<file path="src/rtl/seg_mux_display.sv">
`default_nettype none
// ============================================================================
// Module      : seg_mux_display
// Description : Multiplexed seven-segment driver with frame-synchronous
//               double-buffered loading, per-digit blanking, decimal points
//               and 16-level PWM brightness. Optional leading-zero blanking
//               is enabled by defining LEADING_ZERO_BLANK_EN.
// Revision    : 1.0 - initial release
// ============================================================================
module seg_mux_display #(
    parameter int DIGITS         = 4,
    parameter int DIV_WIDTH      = 12,
    parameter bit SEG_ACTIVE_LOW = 1'b0,
    parameter bit EN_ACTIVE_LOW  = 1'b0
) (
    input  logic                  clk,
    input  logic                  rst,
    input  logic [4*DIGITS-1:0]   data,
    input  logic [DIGITS-1:0]     dp_in,
    input  logic [DIGITS-1:0]     blank_in,
    input  logic                  load,
    input  logic [3:0]            bright,
    output logic [6:0]            seg,
    output logic                  dp,
    output logic [DIGITS-1:0]     en,
    output logic                  frame_done
);

    localparam int                  c_IDX_W    = (DIGITS > 1) ? $clog2(DIGITS) : 1;
    localparam logic [c_IDX_W-1:0]  c_LAST_IDX = c_IDX_W'(DIGITS - 1);
    localparam logic [6:0]          c_SEG_OFF  = {7{SEG_ACTIVE_LOW}};
    localparam logic                c_DP_OFF   = SEG_ACTIVE_LOW;
    localparam logic [DIGITS-1:0]   c_EN_OFF   = {DIGITS{EN_ACTIVE_LOW}};

    // ------------------------------------------------------------------
    // Prescaler and digit scan
    // ------------------------------------------------------------------
    logic [DIV_WIDTH-1:0] r_cnt;
    logic [c_IDX_W-1:0]   r_idx;
    logic                 w_tick;
    logic                 w_wrap;

    assign w_tick = &r_cnt;
    assign w_wrap = w_tick && (r_idx == c_LAST_IDX);

    always_ff @(posedge clk) begin
        if (rst) begin
            r_cnt <= '0;
            r_idx <= '0;
        end else begin
            r_cnt <= r_cnt + DIV_WIDTH'(1);
            if (w_tick) begin
                r_idx <= (r_idx == c_LAST_IDX) ? '0 : r_idx + c_IDX_W'(1);
            end
        end
    end

    // ------------------------------------------------------------------
    // Double-buffered display contents
    // ------------------------------------------------------------------
    logic [4*DIGITS-1:0] r_pend_data;
    logic [DIGITS-1:0]   r_pend_dp;
    logic [DIGITS-1:0]   r_pend_blank;
    logic                r_pend_valid;
    logic [4*DIGITS-1:0] r_act_data;
    logic [DIGITS-1:0]   r_act_dp;
    logic [DIGITS-1:0]   r_act_blank;

    // A load coincident with the wrap still commits the previous pending
    // value; the new one waits in pending for the following wrap.
    always_ff @(posedge clk) begin
        if (rst) begin
            r_pend_data  <= '0;
            r_pend_dp    <= '0;
            r_pend_blank <= '0;
            r_pend_valid <= 1'b0;
            r_act_data   <= '0;
            r_act_dp     <= '0;
            r_act_blank  <= '0;
        end else begin
            if (w_wrap && r_pend_valid) begin
                r_act_data   <= r_pend_data;
                r_act_dp     <= r_pend_dp;
                r_act_blank  <= r_pend_blank;
                r_pend_valid <= 1'b0;
            end
            if (load) begin
                r_pend_data  <= data;
                r_pend_dp    <= dp_in;
                r_pend_blank <= blank_in;
                r_pend_valid <= 1'b1;
            end
        end
    end

    // ------------------------------------------------------------------
    // Leading-zero blanking
    // ------------------------------------------------------------------
    logic [DIGITS-1:0] w_lz_blank;

`ifdef LEADING_ZERO_BLANK_EN
    // w_zero_run[k] is set when nibbles k..DIGITS-1 are all zero
    logic [DIGITS:1] w_zero_run;

    assign w_zero_run[DIGITS] = 1'b1;
    assign w_lz_blank[0]      = 1'b0;

    for (genvar k = 1; k < DIGITS; k++) begin : g_lz
        assign w_zero_run[k] = w_zero_run[k+1] & (r_act_data[4*k +: 4] == 4'h0);
        assign w_lz_blank[k] = w_zero_run[k];
    end
`else
    assign w_lz_blank = '0;
`endif

    // ------------------------------------------------------------------
    // Selected digit, decode and PWM gating
    // ------------------------------------------------------------------
    logic [3:0]        w_nib;
    logic              w_dp_sel;
    logic              w_dark;
    logic [6:0]        w_seg_dec;
    logic              w_lit;
    logic              w_sel;
    logic [DIGITS-1:0] w_en_nxt;

    always_comb begin
        w_nib    = 4'h0;
        w_dp_sel = 1'b0;
        w_dark   = 1'b0;
        for (int k = 0; k < DIGITS; k++) begin
            if (r_idx == c_IDX_W'(k)) begin
                w_nib    = r_act_data[4*k +: 4];
                w_dp_sel = r_act_dp[k];
                w_dark   = r_act_blank[k] | w_lz_blank[k];
            end
        end
    end

    always_comb begin
        w_seg_dec = 7'b0000000;
        case (w_nib)
            4'h0: w_seg_dec = 7'b1111110;
            4'h1: w_seg_dec = 7'b0110000;
            4'h2: w_seg_dec = 7'b1101101;
            4'h3: w_seg_dec = 7'b1111001;
            4'h4: w_seg_dec = 7'b0110011;
            4'h5: w_seg_dec = 7'b1011011;
            4'h6: w_seg_dec = 7'b1011111;
            4'h7: w_seg_dec = 7'b1110000;
            4'h8: w_seg_dec = 7'b1111111;
            4'h9: w_seg_dec = 7'b1111011;
            4'hA: w_seg_dec = 7'b1110111;
            4'hB: w_seg_dec = 7'b0011111;
            4'hC: w_seg_dec = 7'b1001110;
            4'hD: w_seg_dec = 7'b0111101;
            4'hE: w_seg_dec = 7'b1001111;
            4'hF: w_seg_dec = 7'b1000111;
            default: w_seg_dec = 7'b0000000;
        endcase
    end

    // Duty cycle comes from the top nibble of the prescaler within a slot
    assign w_lit = (r_cnt[DIV_WIDTH-1 -: 4] < bright);
    assign w_sel = w_lit & ~w_dark;

    always_comb begin
        w_en_nxt = '0;
        for (int k = 0; k < DIGITS; k++) begin
            w_en_nxt[k] = w_sel && (r_idx == c_IDX_W'(k));
        end
    end

    // ------------------------------------------------------------------
    // Output registers with polarity applied
    // ------------------------------------------------------------------
    logic [DIGITS-1:0] r_en;
    logic [6:0]        r_seg;
    logic              r_dp;
    logic              r_frame_done;

    always_ff @(posedge clk) begin
        if (rst) begin
            r_en         <= c_EN_OFF;
            r_seg        <= c_SEG_OFF;
            r_dp         <= c_DP_OFF;
            r_frame_done <= 1'b0;
        end else begin
            r_en         <= w_en_nxt ^ c_EN_OFF;
            r_seg        <= (w_sel ? w_seg_dec : 7'b0000000) ^ c_SEG_OFF;
            r_dp         <= (w_sel & w_dp_sel) ^ c_DP_OFF;
            r_frame_done <= w_wrap;
        end
    end

    assign en         = r_en;
    assign seg        = r_seg;
    assign dp         = r_dp;
    assign frame_done = r_frame_done;

endmodule
`default_nettype wire

</file>
<file path="config.mk">
export PLATFORM = ihp-sg13g2
export DESIGN_NAME = seg_mux_display
export DESIGN_NICKNAME = d
export VERILOG_FILES = /design/src/rtl/seg_mux_display.sv
export SDC_FILE = /design/constraint.sdc
export NUM_CORES = 1
export LEC_CHECK = 0
export ABC_AREA = 1
export BUFFER_PORTS_ARGS = -buffer_cell sg13g2_buf_2
export CAP_MARGIN = 20
export CORE_MARGIN = 20
export CORE_UTILIZATION = 25
export DETAILED_ROUTE_END_ITERATION = 7
export GPL_ROUTABILITY_DRIVEN = 0
export PLACE_DENSITY = 0.5
export SLEW_MARGIN = 10
export SYNTH_ARGS = -nofsm -noshare
export SYNTH_HDL_FRONTEND = slang
export SYNTH_SLANG_ARGS = --single-unit
</file>
<file path="constraint.sdc">
create_clock -name clk -period 3.8 [get_ports clk]
set_input_delay 0.19 -clock clk [delete_from_list [all_inputs] [get_ports clk]]
set_output_delay 0.19 -clock clk [all_outputs]
set_load 0.02 [all_outputs]
</file>
Yosys cells after proc, flatten, opt, wreduce, memory -nomap -nowiden

Memories as Yosys holds them, arrays and structs flattened. A register that Yosys moved wholly into a read port is not among the register bits.
Cells that the tools add are included.

Multiplexer cells: 15
Bitwise logic cells: 4
$lt $le $gt $ge: 1
Equality and inequality tests: 3
Add/sub/neg operators: 2
Reductions and logical operators: 10

Operators by type and width:

| operator                | count |
|---|---|
| $mux W4                 | 4 |
| $add A12 B1 Y12 const B | 1 |
| $reduce_and A12 Y1      | 1 |
| $mux W1                 | 10 |
| $logic_and A1 B1 Y1     | 6 |
| $eq A2 B2 Y1 const B    | 2 |
| $lt A4 B4 Y1            | 1 |
| $add A2 B1 Y2 const B   | 1 |
| $and A1 B1 Y1           | 2 |
| $eq A2 B1 Y1 const B    | 1 |
| $logic_not A2 Y1        | 1 |
| $mux W2                 | 1 |
| $not A1 Y1              | 2 |
| $reduce_bool A2 Y1      | 1 |
| $reduce_or A2 Y1        | 1 |

ROM bits: 112
Register bits: 69
Memories: 1
Word-level logic and storage cells: 48

Memories:

| memory           | words | bits a word | read ports | clocked after memory_dff | write ports | line | text |
|---|---|---|---|---|---|---|---|
| (name not given) | 16    | 7           | 1          | 1                        | 0           | 142  | `case (w_nib)` |

Longest topological paths before layout

Depth after elaboration: 9
Gate-level depth with buffers: 11
Depth with buffers taken out: 11

Worst setup path before layout

No wires, ideal clock.

Kind: register to register
Start: register r_cnt[0]
End: register r_act_data[0]
Slack: 2298 ps
Cell stages (with the launch flop): 11
Data required time: 3679 ps
Clock period less this slack: 1502 ps
Arrival: 1381 ps
Buffers on the path: 1
Cell sequence: dfrbpq_1 nand2_2 nor3_2 nand4_1 nor3_2 nand3_1 nor3_2 nand2_2 buf_2 nand2b_1 nor2b_1

Cells in the longest elaborated chain, start to end: 3

Ends and longest elaborated chain:

| item                   | line | text |
|---|---|---|
| start, declared        | 38   | `logic [DIV_WIDTH-1:0] r_cnt;` |
| start signal, assigned | 51   | `r_cnt <= r_cnt + DIV_WIDTH'(1);` |
| $reduce_and A12 Y1     | 43   | `assign w_tick = &r_cnt;` |
| $logic_and A1 B1 Y1    | 44   | `assign w_wrap = w_tick && (r_idx == c_LAST_IDX);` |
| $logic_and A1 B1 Y1    | 81   | `if (w_wrap && r_pend_valid) begin` |
| end signal, assigned   | 82   | `r_act_data <= r_pend_data;` |
| end, declared          | 65   | `logic [4*DIGITS-1:0] r_act_data;` |

No other way between the ends.
A chain may end at the register's enable or synchronous reset.

Final worst setup path

Start: register r_cnt[0]
End: register r_act_data[7]

The elaborated chain is that of the path after synthesis.

==> metrics <==
WHS 71.15 ps; GRT Metal2 Usage 9.054%; via count of the first global-routing pass 3003; Hold/Removal Path Class primary input to flip-flop; switching pwr 0.3105 mW; transition time at the pin with the least slew margin 450.6 ps; Total Wirelength 11160 um; buffer and inverter count on the worst path 3; pin count of the biggest net entering global routing 17; CTS tree done; area leader, netlist sg13g2_dfrbpq_1; worst path arrival time 2130 ps; launching element type of the critical path flip-flop; number of buffers created by CTS 17; final-report hold violation count 0; endpoint type of the worst setup path flip-flop; portion of total power attributed to combinational logic 3.2%; number of DRC markers in iteration 0 67; full die area 40110 sq um; tapcell count 0; cell-internal power 1.762 mW; remaining global-route overflow 0; detailed-routed wire length on Metal3 5588 um; number of optimization iterations in the first detailed-route pass 4; maximum count of clock buffers along a single path 2; number of unique standard cell types used by synthesis 21; ordered cell list for the critical path nand2_2, nor3_2, nand4_1, nor3_2, nand3_1, nor3_2, buf_1, buf_1, buf_1, nand3_1, nand2_1, nor2b_1; setup TNS after final layout 0 ps; number of filler cells placed in the layout 1682; antenna violation net count after detailed routing 0; first-pass GRT wire length 17910 um; post-synth top area share 57.97%; max-fanout violation count 1; # clock sinks 76; Total Nets Final 581; post-synthesis area per instance 15.74 sq um; sequential fraction of the synthesis area 57.97%; Post-Place Worst Slack 1850 ps; busiest metal layer after global routing Metal2; failing checks max-fanout violations; Fin Clk Skew 6.688 ps; Row Count 41; total number of vias 2759; Slowest cell on crit path sg13g2_dfrbpq_1; final critical delay including setup and external delays 1946 ps; Synth Instances 408; Crit path max-delay family simple AND/OR/NAND/NOR gates; count of antenna diodes in the layout 0; number of flip-flops and latches in the synthesized netlist 76; worst stage delay on the critical path 200 ps; leakage dissipation 1066 nW; drc violations 0; critical path type flip-flop to flip-flop; post-placement cell count 531; total of buffers placed on input and output ports 43; core region area 24770 sq um; vertical die dimension 200.3 um; setup fix buffers added after clock tree synthesis 0; # IOs 44; share of power burned in registers 53.6%; width of the chip 200.3 um; leading cell types by total area after synthesis sg13g2_dfrbpq_1 (58%), sg13g2_nand2_1 (4.9%), sg13g2_inv_1 (4.7%), sg13g2_a21oi_1 (4.7%), sg13g2_o21ai_1 (4.2%); most common cell in the synthesized netlist sg13g2_dfrbpq_1; PnR worst setup slack 1854 ps; Max Slew Vio Count 0; post-route fraction of the period consumed by the critical path 51.20%; maximum level of the CTS H-tree 4; fmax 514.0 MHz; area growth from synthesis to layout 27.06%; wire length per cell 20.21 um; number of antenna violations at the first check in global routing 0; post-detailed-placement half-perimeter wirelength 8822 um; number of max-cap violations 0; proportion of power drawn by the clock network 43.2%; dominant register cell in the synthesized netlist sg13g2_dfrbpq_1; Layout Cells excl Fill 552; clock slew at the register clock pins of the worst setup and hold paths 30 ps; Metal4 Track Usage GR 0%; Setup violations, final 0; run status finished with violations; fraction of power spent switching nets 14.98%; areal power density over the cells 254.1 nW/um^2; CP required 3980 ps; Metal3 GRT Util 7.158%; Initial Utilization 25.93%; peak supply drop 3516 uV; total power draw 2.073 mW; later-pin clock latency in the skew report 300 ps; hold-fix buffer count after cts 0; relative max-transition margin 82.03%; GR Util All Layers 4.009%; post-cts sizing count 0; wire length on Metal2 5473 um; fraction of final layout cells sized beyond drive strength 1 11.78%; unrepaired setup endpoints after global routing no; leading cell types by count after synthesis sg13g2_dfrbpq_1 (76), sg13g2_inv_1 (56), sg13g2_nand2_1 (43), sg13g2_nor2_1 (34), sg13g2_a21oi_1 (33); Syn Std Cell Area 6423 sq um; maximum fanout along the worst path 8; Yosys warning total 1; library cell used as clock root buffer sg13g2_buf_8; routed length on Metal4 96 um; via-per-instance ratio 4.998
## cell families (layout without fill, tap and decap cells)
family                 Yosys count  after routing  share of synthesized area, %
AND/OR/NAND/NOR                176            176                         23.14
AO/OA/AOI/OAI                   77             77                         11.38
buffers and inverters           77            146                         7.176
flip-flops                      76             76                         57.97
other                            1             76                        0.1130
XOR/XNOR                         1              1                        0.2260
## registers in the layout, indices dropped and copies added, names as in the netlist
register / cells
frame_done: 1
r_act_dp: 4
en: 4
seg: 7
r_idx: 2
r_pend_blank: 4
r_cnt: 12
r_pend_data: 16
r_pend_dp: 4
dp: 1
r_pend_valid: 1
r_act_data: 16
r_act_blank: 4
## per-stage QoR
stage          utilization [%]  instance area [sq um]
6_report                 32.95                   8161
5_1_grt                  32.95                   8161
2_1_floorplan                -                   6967
3_5_place_dp             29.83                   7390
4_1_cts                  32.95                   8161
3_3_place_gp             29.83                   7390
## final cells by class
type	count	area [sq um]	area share [%]
Sequential cell	76	3723	45.62
Multi-Input combinational cell	254	2232	27.35
Timing Repair Buffer	69	578.8	7.092
Tie cell	76	551.6	6.759
Inverter	56	304.8	3.735
Clock buffer	17	749.3	9.182
Clock inverter	4	21.77	0.2668
## metal layers
metal	share of wire [%]	vias to the layer above
Metal4	0.86	0
Metal5	0	-
Metal1	-	1587
Metal2	49	1146
Metal3	50	26
## power groups by stage
stage / combinational [mW] / sequential, mW / clock [mW]
CTS: 0.0682 / 1.11 / 0.915
floorplan: 0.0393 / 1.12 / 0
global placement: 0.0672 / 1.12 / 0
finish: 0.0670 / 1.11 / 0.895
global route: 0.0791 / 1.11 / 0.949
detailed placement: 0.0681 / 1.12 / 0
## path summary, 6_finish.rpt
path,startpoint,end,slack [ps],depth (start not counted)
hold / removal,rst,r_pend_valid$_SDFFE_PP0P_,70,2
hold reg to reg,r_cnt[0]$_SDFF_PP0_,r_cnt[0]$_SDFF_PP0_,280,1
setup reg to reg,r_cnt[0]$_SDFF_PP0_,r_act_data[7]$_SDFFE_PP0P_,1850,12
setup / recovery,r_cnt[0]$_SDFF_PP0_,r_act_data[7]$_SDFFE_PP0P_,1850,12
## placed cells by master (no fill, tap or decap)
cell type / netlist / layout
sg13g2_xnor2_1: 1 / 1
sg13g2_inv_1: 56 / 60
sg13g2_dfrbpq_1: 76 / 76
sg13g2_nand2b_1: 20 / 20
sg13g2_a221oi_1: 1 / 1
sg13g2_and2_1: 4 / 4
sg13g2_a22oi_1: 11 / 11
sg13g2_buf_1: 19 / 26
sg13g2_a21o_1: 2 / 2
sg13g2_nor3_1: 18 / 18
sg13g2_nand2_1: 43 / 43
sg13g2_a21oi_1: 33 / 33
sg13g2_buf_2: 2 / 43
sg13g2_nand4_1: 2 / 2
sg13g2_o21ai_1: 30 / 30
sg13g2_nand3_1: 25 / 25
sg13g2_buf_16: 0 / 16
sg13g2_nand2_2: 2 / 2
sg13g2_buf_8: 0 / 1
sg13g2_tiehi: 1 / 76
sg13g2_nor2_1: 34 / 34
sg13g2_nor3_2: 3 / 3
sg13g2_nor2b_1: 25 / 25
Power figures use the tool's default switching activity.
